--- src/rtl/key_schedule_ctrl_if.sv ---
// key_schedule_ctrl_if: groups the key loader handshake, the round-key read port and the
// key_schedule datapath link into one bundle.
// The master modport is the environment side; the slave modport is the controller side.
interface key_schedule_ctrl_if #(
    parameter int unsigned BLOCK_SIZE = 64,
    parameter int unsigned KEY_SIZE   = 128
);
    logic [KEY_SIZE-1:0]   key_in;
    logic                  key_valid;
    logic                  key_ready;
    logic                  keys_valid;
    logic                  busy;
    logic [4:0]            rd_addr;
    logic [BLOCK_SIZE-1:0] rd_data;
    logic [KEY_SIZE-1:0]   ks_key;
    logic [BLOCK_SIZE-1:0] ks_round_ctr;
    logic                  ks_start;
    logic                  ks_finished;
    logic [KEY_SIZE-1:0]   ks_out_key;
    logic                  error;

    modport master (
        output key_in, key_valid, rd_addr, ks_finished, ks_out_key,
        input  key_ready, keys_valid, busy, rd_data, ks_key, ks_round_ctr, ks_start, error
    );

    modport slave (
        input  key_in, key_valid, rd_addr, ks_finished, ks_out_key,
        output key_ready, keys_valid, busy, rd_data, ks_key, ks_round_ctr, ks_start, error
    );
endinterface

--- src/rtl/key_schedule_ctrl.sv ---
// key_schedule_ctrl: drives the external key_schedule datapath for NR_ROUNDS-1 calls,
// feeding each output key back as the next input, and stores every k0 subkey in a
// round-key buffer served through a registered read port.
// Optional watchdog on each schedule call: define KEY_CTRL_TIMEOUT_EN.
module key_schedule_ctrl #(
    parameter int unsigned BLOCK_SIZE     = 64,
    parameter int unsigned KEY_SIZE       = 128,
    parameter int unsigned NR_ROUNDS      = 32,
    parameter int unsigned TIMEOUT_CYCLES = 64
) (
    input  logic               clk,
    input  logic               reset_n,
    key_schedule_ctrl_if.slave bus
);
    localparam int unsigned IdxW = $clog2(NR_ROUNDS);

    if (KEY_SIZE != 2 * BLOCK_SIZE || NR_ROUNDS < 2 || NR_ROUNDS > 32 ||
        TIMEOUT_CYCLES < 1) begin : g_bad_params
        $error("key_schedule_ctrl: unsupported parameter set");
    end

    typedef enum logic [2:0] {
        StIdle,
        StStart,
        StWait,
        StStore,
        StDone,
        StError
    } state_e;

    state_e                r_state;
    state_e                w_state_nxt;
    logic [KEY_SIZE-1:0]   r_ks_key;
    logic [KEY_SIZE-1:0]   w_key_nxt;
    logic [IdxW-1:0]       r_ctr;
    logic [IdxW-1:0]       w_ctr_nxt;
    logic                  r_fin_prev;
    logic [BLOCK_SIZE-1:0] r_rd_data;
    logic [BLOCK_SIZE-1:0] r_rk [NR_ROUNDS];

    logic                  w_key_ready;
    logic                  w_accept;
    logic                  w_fin_rise;
    logic                  w_timeout;
    logic                  w_addr_ok;
    logic                  w_rk_we;
    logic [IdxW-1:0]       w_rk_waddr;
    logic [BLOCK_SIZE-1:0] w_rk_wdata;

    assign w_key_ready = (r_state == StIdle) || (r_state == StDone) || (r_state == StError);
    assign w_accept    = bus.key_valid && w_key_ready;
    // Only a fresh 0->1 transition of finished completes a call; a stuck-high level does not.
    assign w_fin_rise  = bus.ks_finished && !r_fin_prev;

    // A 5-bit address cannot exceed a full 32-entry buffer.
    if (NR_ROUNDS >= 32) begin : g_addr_full
        assign w_addr_ok = 1'b1;
    end else begin : g_addr_part
        assign w_addr_ok = (bus.rd_addr < 5'(NR_ROUNDS));
    end

`ifdef KEY_CTRL_TIMEOUT_EN
    localparam int unsigned WdW = $clog2(TIMEOUT_CYCLES) + 1;
    logic [WdW-1:0] r_wd_cnt;

    // Watchdog counts WAIT cycles; cleared while in START so it restarts on each WAIT entry.
    always_ff @(posedge clk or negedge reset_n) begin
        if (!reset_n) begin
            r_wd_cnt <= '0;
        end else if (r_state == StStart) begin
            r_wd_cnt <= '0;
        end else if (r_state == StWait) begin
            r_wd_cnt <= r_wd_cnt + 1'b1;
        end
    end

    assign w_timeout = (r_wd_cnt == WdW'(TIMEOUT_CYCLES - 1));
    assign bus.error = (r_state == StError);
`else
    assign w_timeout = 1'b0;
    assign bus.error = 1'b0;
`endif

    // Next-state, next key/round counter and round-key buffer write decode.
    always_comb begin
        w_state_nxt = r_state;
        w_key_nxt   = r_ks_key;
        w_ctr_nxt   = r_ctr;
        w_rk_we     = 1'b0;
        w_rk_waddr  = '0;
        w_rk_wdata  = '0;
        unique case (r_state)
            StIdle, StDone, StError: begin
                if (w_accept) begin
                    w_rk_we     = 1'b1;
                    w_rk_waddr  = '0;
                    w_rk_wdata  = bus.key_in[BLOCK_SIZE-1:0];
                    w_key_nxt   = bus.key_in;
                    w_ctr_nxt   = '0;
                    w_state_nxt = StStart;
                end
            end
            StStart: begin
                w_state_nxt = StWait;
            end
            StWait: begin
                if (w_fin_rise) begin
                    w_state_nxt = StStore;
                end else if (w_timeout) begin
                    w_state_nxt = StError;
                end
            end
            StStore: begin
                w_rk_we    = 1'b1;
                w_rk_waddr = r_ctr + 1'b1;
                w_rk_wdata = bus.ks_out_key[BLOCK_SIZE-1:0];
                w_key_nxt  = bus.ks_out_key;
                if (r_ctr == IdxW'(NR_ROUNDS - 2)) begin
                    w_state_nxt = StDone;
                end else begin
                    w_ctr_nxt   = r_ctr + 1'b1;
                    w_state_nxt = StStart;
                end
            end
            default: begin
                w_state_nxt = StIdle;
            end
        endcase
    end

    // Controller state, schedule-call registers and finished-edge history.
    always_ff @(posedge clk or negedge reset_n) begin
        if (!reset_n) begin
            r_state    <= StIdle;
            r_ks_key   <= '0;
            r_ctr      <= '0;
            r_fin_prev <= 1'b0;
        end else begin
            r_state    <= w_state_nxt;
            r_ks_key   <= w_key_nxt;
            r_ctr      <= w_ctr_nxt;
            r_fin_prev <= bus.ks_finished;
        end
    end

    // Round-key buffer; contents need no reset because keys_valid gates every read.
    always_ff @(posedge clk) begin
        if (w_rk_we) begin
            r_rk[w_rk_waddr] <= w_rk_wdata;
        end
    end

    // Registered read port; returns zero until the full key set is present.
    always_ff @(posedge clk or negedge reset_n) begin
        if (!reset_n) begin
            r_rd_data <= '0;
        end else if ((r_state == StDone) && w_addr_ok) begin
            r_rd_data <= r_rk[bus.rd_addr[IdxW-1:0]];
        end else begin
            r_rd_data <= '0;
        end
    end

    assign bus.key_ready    = w_key_ready;
    assign bus.keys_valid   = (r_state == StDone);
    assign bus.busy         = (r_state == StStart) || (r_state == StWait) ||
                              (r_state == StStore);
    assign bus.ks_start     = (r_state == StStart);
    assign bus.ks_key       = r_ks_key;
    assign bus.ks_round_ctr = BLOCK_SIZE'(r_ctr);
    assign bus.rd_data      = r_rd_data;
endmodule

--- src/flat_wrapper.sv ---
// flat-port wrapper written by rule: the top's interface ports become plain ports
module key_schedule_ctrl_flat 
#(
    parameter int unsigned BLOCK_SIZE     = 64,
    parameter int unsigned KEY_SIZE       = 128,
    parameter int unsigned NR_ROUNDS      = 32,
    parameter int unsigned TIMEOUT_CYCLES = 64
)
  (clk, reset_n, bus_key_in, bus_key_valid, bus_rd_addr, bus_ks_finished, bus_ks_out_key, bus_key_ready, bus_keys_valid, bus_busy, bus_rd_data, bus_ks_key, bus_ks_round_ctr, bus_ks_start, bus_error);
  key_schedule_ctrl_if #(.BLOCK_SIZE(BLOCK_SIZE), .KEY_SIZE(KEY_SIZE)) bus_i ();
  input  logic clk;
  input  logic reset_n;
  input wire logic [$bits(bus_i.key_in)-1:0] bus_key_in;
  input wire logic [$bits(bus_i.key_valid)-1:0] bus_key_valid;
  input wire logic [$bits(bus_i.rd_addr)-1:0] bus_rd_addr;
  input wire logic [$bits(bus_i.ks_finished)-1:0] bus_ks_finished;
  input wire logic [$bits(bus_i.ks_out_key)-1:0] bus_ks_out_key;
  output wire logic [$bits(bus_i.key_ready)-1:0] bus_key_ready;
  output wire logic [$bits(bus_i.keys_valid)-1:0] bus_keys_valid;
  output wire logic [$bits(bus_i.busy)-1:0] bus_busy;
  output wire logic [$bits(bus_i.rd_data)-1:0] bus_rd_data;
  output wire logic [$bits(bus_i.ks_key)-1:0] bus_ks_key;
  output wire logic [$bits(bus_i.ks_round_ctr)-1:0] bus_ks_round_ctr;
  output wire logic [$bits(bus_i.ks_start)-1:0] bus_ks_start;
  output wire logic [$bits(bus_i.error)-1:0] bus_error;
  assign bus_i.key_in = bus_key_in;
  assign bus_i.key_valid = bus_key_valid;
  assign bus_i.rd_addr = bus_rd_addr;
  assign bus_i.ks_finished = bus_ks_finished;
  assign bus_i.ks_out_key = bus_ks_out_key;
  assign bus_key_ready = bus_i.key_ready;
  assign bus_keys_valid = bus_i.keys_valid;
  assign bus_busy = bus_i.busy;
  assign bus_rd_data = bus_i.rd_data;
  assign bus_ks_key = bus_i.ks_key;
  assign bus_ks_round_ctr = bus_i.ks_round_ctr;
  assign bus_ks_start = bus_i.ks_start;
  assign bus_error = bus_i.error;
  key_schedule_ctrl #(.BLOCK_SIZE(BLOCK_SIZE), .KEY_SIZE(KEY_SIZE), .NR_ROUNDS(NR_ROUNDS), .TIMEOUT_CYCLES(TIMEOUT_CYCLES)) u_core (.clk(clk), .reset_n(reset_n), .bus(bus_i));
endmodule
--- config.mk ---
export PLATFORM = asap7
export DESIGN_NAME = key_schedule_ctrl_flat
export DESIGN_NICKNAME = d
export VERILOG_FILES = /design/src/rtl/key_schedule_ctrl_if.sv /design/src/rtl/key_schedule_ctrl.sv /design/src/flat_wrapper.sv
export SDC_FILE = /design/constraint.sdc
export NUM_CORES = 2
export LEC_CHECK = 0
export BUFFER_PORTS_ARGS = -buffer_cell BUFx2_ASAP7_75t_R
export CORE_MARGIN = 1
export CORE_UTILIZATION = 40
export CORNER = TC
export DETAILED_ROUTE_END_ITERATION = 12
export GPL_ROUTABILITY_DRIVEN = 0
export SKIP_LAST_GASP = 1
export SYNTH_ARGS = -nofsm -noshare
export SYNTH_HDL_FRONTEND = slang
export SYNTH_SLANG_ARGS = --single-unit
--- constraint.sdc ---
# times in ps, capacitances in fF
create_clock -name clk -period 390 [get_ports clk]
set_input_delay 97.5 -clock clk [delete_from_list [all_inputs] [get_ports clk]]
set_output_delay 97.5 -clock clk [all_outputs]
set_load 5 [all_outputs]
# --- Word-level counts from Yosys, hierarchy flattened ---
# Memory sizes are Yosys's and may differ from the RTL's.
# Index checks and enable logic that the tools add are counted.
word_totals:
  regBits: 201
  ram_bits: 2048
  input_bits: 265
  n_memories: 1
memory_table:
  columns: ["memory", "words", "width", "read_ports", "rd_clocked_by_memory_dff", "wr", "line_no", "rtl"]
  rows:
  - ["u_core.r_rk", 32, 64, 1, 0, 1, "key_schedule_ctrl.sv:39", "logic [BLOCK_SIZE-1:0] r_rk [NR_ROUNDS];"]
op_classes:
  add_sub_neg: 1
  n_eq_ne: 9
  mux: 17
  reduce_logical: 13
op_table:
  columns: ["op", "count"]
  rows:
  - ["$pmux 128 s2", 1]
  - ["$mux 128", 1]
  - ["$mux 64", 2]
  - ["$pmux 64 s2", 1]
  - ["$mux 5", 3]
  - ["$pmux 3 s4", 1]
  - ["$pmux 5 s2", 1]
  - ["$mux 3", 3]
  - ["$eq 3x2->1 const B", 2]
  - ["$eq 3x3->1 const B", 2]
  - ["$add 5x1->5 const B", 1]
  - ["$eq 5x5->1 const B", 1]
  - ["$logic_or 1x1->1", 4]
  - ["$ne 2x1->1 const B", 2]
  - ["$reduce_and 2->1", 2]
  - ["$eq 3x1->1 const B", 1]
  - ["$logic_not 3->1", 1]
  - ["$mux 1", 3]
  - ["$reduce_and 3->1", 1]
  - ["$reduce_or 3->1", 1]
  - ["$logic_and 1x1->1", 2]
  - ["$ne 2x2->1 const B", 1]
  - ["$pmux 1 s2", 1]
  - ["$reduce_bool 2->1", 1]
  - ["$logic_not 1->1", 1]

# --- Logic depth before layout (Yosys ltp) ---
logic_depth:
  word_depth: 8
  ltp_mapped: 10

# --- Least setup slack after synthesis ---
# No wires, ideal clock.
synth_timing:
  path_kind: "input to register"
  startpoint: "input port bus_rd_addr[1]"
  endpoint: "register u_core.r_rd_data[59] (netlist: u_core.bus.rd_data[59])"
  setup_time_ps: 8.5
  t_arrival_ps: 328.2
  required_time_ps: 381.5
  path_slack_ps: 53.3
  stages: 8
  path_cell_list: "BUFx4f > BUFx3 > BUFx4f > BUFx3 > OA211x2 > OR4x1 > OA21x2 > OA211x2"
synth_between:
  elab_chain_cells: 2
synth_rtl:
  columns: ["element", "line_no", "rtl"]
  rows:
  - ["from (decl)", "flat_wrapper.sv:15", "input wire logic [$bits(bus_i.rd_addr)-1:0] bus_rd_addr;"]
  - ["$mem_v2 32x64", null, null]
  - ["$mux 64", "key_schedule_ctrl.sv:157", "end else if ((r_state == StDone) && w_addr_ok) begin"]
  - ["to (signal assigned)", "key_schedule_ctrl.sv:158", "r_rd_data <= r_rk[bus.rd_addr[IdxW-1:0]];"]
  - ["to (decl)", "key_schedule_ctrl.sv:38", "logic [BLOCK_SIZE-1:0] r_rd_data;"]
# No other way between the ends.
# A chain may end at the register's enable or synchronous reset.

# --- Worst setup path in the final report ---
layout_timing:
  startpoint: "register u_core.r_state[0]"
  endpoint: "output port bus_key_ready"
layout_between:
  elab_chain_cells: 3
  word_cells_on_any_way: 5
layout_rtl:
  columns: ["element", "line_no", "rtl"]
  rows:
  - ["from (decl)", "key_schedule_ctrl.sv:31", "state_e r_state;"]
  - ["from (signal assigned)", "key_schedule_ctrl.sv:134", "r_state <= StIdle;"]
  - ["from (signal assigned)", "key_schedule_ctrl.sv:139", "r_state <= w_state_nxt;"]
  - ["$eq 3x3->1 or $logic_not 3->1 (tied branches)", "key_schedule_ctrl.sv:50", "assign w_key_ready = (r_state == StIdle) || (r_state == StDone) || (r_state == StError);"]
  - ["$logic_or 1x1->1", "key_schedule_ctrl.sv:50", null]
  - ["$logic_or 1x1->1 *", "key_schedule_ctrl.sv:50", null]
  - ["to (decl)", "flat_wrapper.sv:18", "output wire logic [$bits(bus_i.key_ready)-1:0] bus_key_ready;"]
# Every way passes the cells marked *; elsewhere a longest branch is shown, timed or not.

==> metrics.yaml <==
violations: "setup timing"
arrival_ps: 323
combinationalPowerShare_pct: 31.2
p_int_mw: 16.7
m3_length_um: 23400
r2r_start: "u_core.r_state[1]"
drtIter0Drc: 2635
grtUsageTotal_pct: 13.4
ys_seq_elements: 2249
routed_via_density: 8.73
initial_core_util_pct: 40.1
whs_path_depth: 3
reg2reg_setup_slack_ps: -29
peakVddDrop_mv: 6.46
power_density_mw_per_mm2: 13900
p_switching_mw: 7.29
core-area_mm2: 0.00380
post_drt_wl_per_cell_um: 3.69
yosysWarnings: 1
dr.pass1.iters: 4
grt_max_degree: 102
clk_latency_ps: 135
final_cell_mix: "NAND2x1, OA21x2, DFFHQNx1, INVx1, OA211x2"
hp-class: "in -> reg"
worst_slack_ps: -30.3
max_freq_mhz: 2380
min_period_over_period_pct: 108
syn_area_mm2: 0.00152
io_pins: 526
routed-via-count: 116000
r2r_end: "u_core.r_rk[26][55]"
die_w_um: 63.7
async_flop_share_pct: 8.94
hold_end: "u_core.bus.ks_key[13]"
nets: 12800
cp-end-kind: "primary output"
total_power_mw: 23.9
dieArea_mm2: 0.00406
synth_cells: 11600
preCtsSetupSlack_ps: -16.1
grt_overflow_total: 0
rows: 228
reg2regPathDepth: 9
drc: 0
final_antenna_net_count: 0
port-buffer-count: 465
routed-wl-m4_um: 6660
diodes: 0
syn_to_final_growth_pct: 12.7
final_common_cell: "NAND2x1"
max_slew_margin_pct: 34.2
rsz0062_at_grt: "true"
drive_gt1_share_pct: 43.3
slew_viol_final: 0
sw_frac_of_total_pct: 30.4
wirelength_um: 49100
path_max_fanout: 4
critPathKind: "reg -> out"
syn_avg_cell_area_um2: 0.131
setup_viol: 216
numCtsBuffers: 123
pwr-share-clk_pct: 26.5
clock_path_buffers: 4
grt_first_pass_wirelength_um: 65200
cts_sinks: 2249
fp.dieH_um: 63.7
dp_hpwl_um: 30800
fin_crit_ps: 420
status: "finished with violations"
cellLeakagePower_nw: 1750
ctsHtreeMaxLevel: 3
worstPathRequired_ps: 293
tightest_slew_ps: 210
fillers: 17800
yosysUniqueCellTypes: 37
drv_cap: 0
wl_m2_um: 18200
seq_power_share_pct: 42.3
cts_tree: "built"
grt_pass1_vias: 97100
min-delay-start: "bus_ks_out_key[13]"
ys.flop_type: "DFFHQNx1"
path_clk_slew_ps: 18
start_kind: "flip-flop"
yosysSeqAreaShare_pct: 44.2
fin_skew_ps: 15.3
clock-root-buffer: "BUFx16f"
hold_viol_final: 0
==> Yosys cell counts (3+ instances only) <==
cell,n,area share (%)
OR4x1,188,1.3
AO21x1,410,2.4
NAND2x2,3,0.029
AO33x2,14,0.13
AND2x2,177,1.0
AND4x1,3,0.020
AOI21x1,106,0.81
BUFx3,186,1.1
BUFx4f,15,0.11
INVx1,970,2.8
OR5x1,5,0.038
INVx2,7,0.027
OR2x2,152,0.87
AND3x1,28,0.16
OA21x2,2168,15
AOI211x1,104,1.2
DFFASRHQNx1,201,5.0
AO221x1,23,0.22
OR3x1,45,0.26
BUFx2,946,4.5
OA211x2,871,6.7
AO32x1,113,0.87
NAND2x1,2708,16
BUFx12f,19,0.33
OA33x2,29,0.28
AO222x2,3,0.034
OAI21x1,38,0.29
DFFHQNx1,2048,39
NOR2x1,24,0.14
BUFx6f,18,0.17
==> worst max-delay path, cell delays in order (launching register included) <==
cell	delay, ps
DFFASRHQNx1	73
BUFx3	28
OA21x2	30
BUFx12f	21
BUFx12f	25
==> cell families after synthesis <==
group,synth area share (%)
buf+inv,9.03
other cells,0.00574
simple gates,19.4
compound gates,27.4
xor+xnor,0.0211
flops,44.2
==> registers in the layout (all words and copies together), names as in the netlist <==
register / count
u_core.bus.ks_key: 128
u_core.bus.rd_data: 64
u_core.r_ctr: 5
u_core.r_fin_prev: 1
u_core.r_rk: 2048
u_core.r_state: 3
==> worst max-delay path by stage <==
stage / startpoint / end / slack (ps)
after floorplan: bus_rd_addr[1] / u_core.bus.rd_data[59] / 53
after global placement: bus_rd_addr[0] / u_core.bus.rd_data[46] / -19
after detailed placement: bus_rd_addr[0] / u_core.bus.rd_data[46] / -16
after CTS: u_core.r_state[0] / bus_keys_valid / -50
after global routing: u_core.r_state[0] / bus_keys_valid / -40
final: u_core.r_state[0] / bus_key_ready / -30
==> metrics by stage <==
step	std cells	hold WS (ps)	TNS (ps)	area, um^2	util, %
after floorplan	11900	50.6	0	1530	-
after global placement	12700	51.9	-137	1590	42.0
after detailed placement	12700	52.2	-125	1590	42.0
after CTS	13200	0.0828	-1308	1690	44.5
after global routing	13300	13.4	-1697	1720	45.2
final	13300	24.5	-1588	1720	45.2
==> cell type report <==
type	instances	area, um^2	share of cell area, %
clock buffers	191	66.0	3.84
clock inverters	33	4.07	0.237
inverters	978	43.2	2.52
multi-input cells	7217	718	41.8
flip-flops and latches	2249	673	39.2
well taps	686	20.0	1.17
tie cells	261	11.4	0.665
repair buffers	1704	180	10.5
==> routing by layer <==
metal  global-route usage (%)  share of wire (%)  up-vias
M1                          -                  -    40100
M2                       31.9                 37    66700
M3                       27.1                 48     8734
M4                       4.54                 14      762
M5                       1.58                1.9       10
M6                          0             0.0081        0
M7                          0                  0        -
==> power by group through the flow <==
stage / sequential (mW) / combinational (mW) / clock [mW]
finish: 10.1 / 7.47 / 6.35
global route: 10.2 / 7.75 / 6.54
CTS: 10.1 / 7.34 / 6.35
detailed placement: 10.4 / 7.04 / 0
global placement: 10.4 / 6.99 / 0
floorplan: 10.2 / 5.70 / 0
==> timing repair <==
action                                 in CTS  in global routing
hold buffers                              294                  0
setup endpoints to repair                 134               1065
endpoints found under the hold margin     101                  0
gates cloned                                4                 55
setup buffers                              17                 61
pin swaps                                   7                 35
gates resized for setup                    58                319
Note: power is estimated with default switching activity, not from simulation.
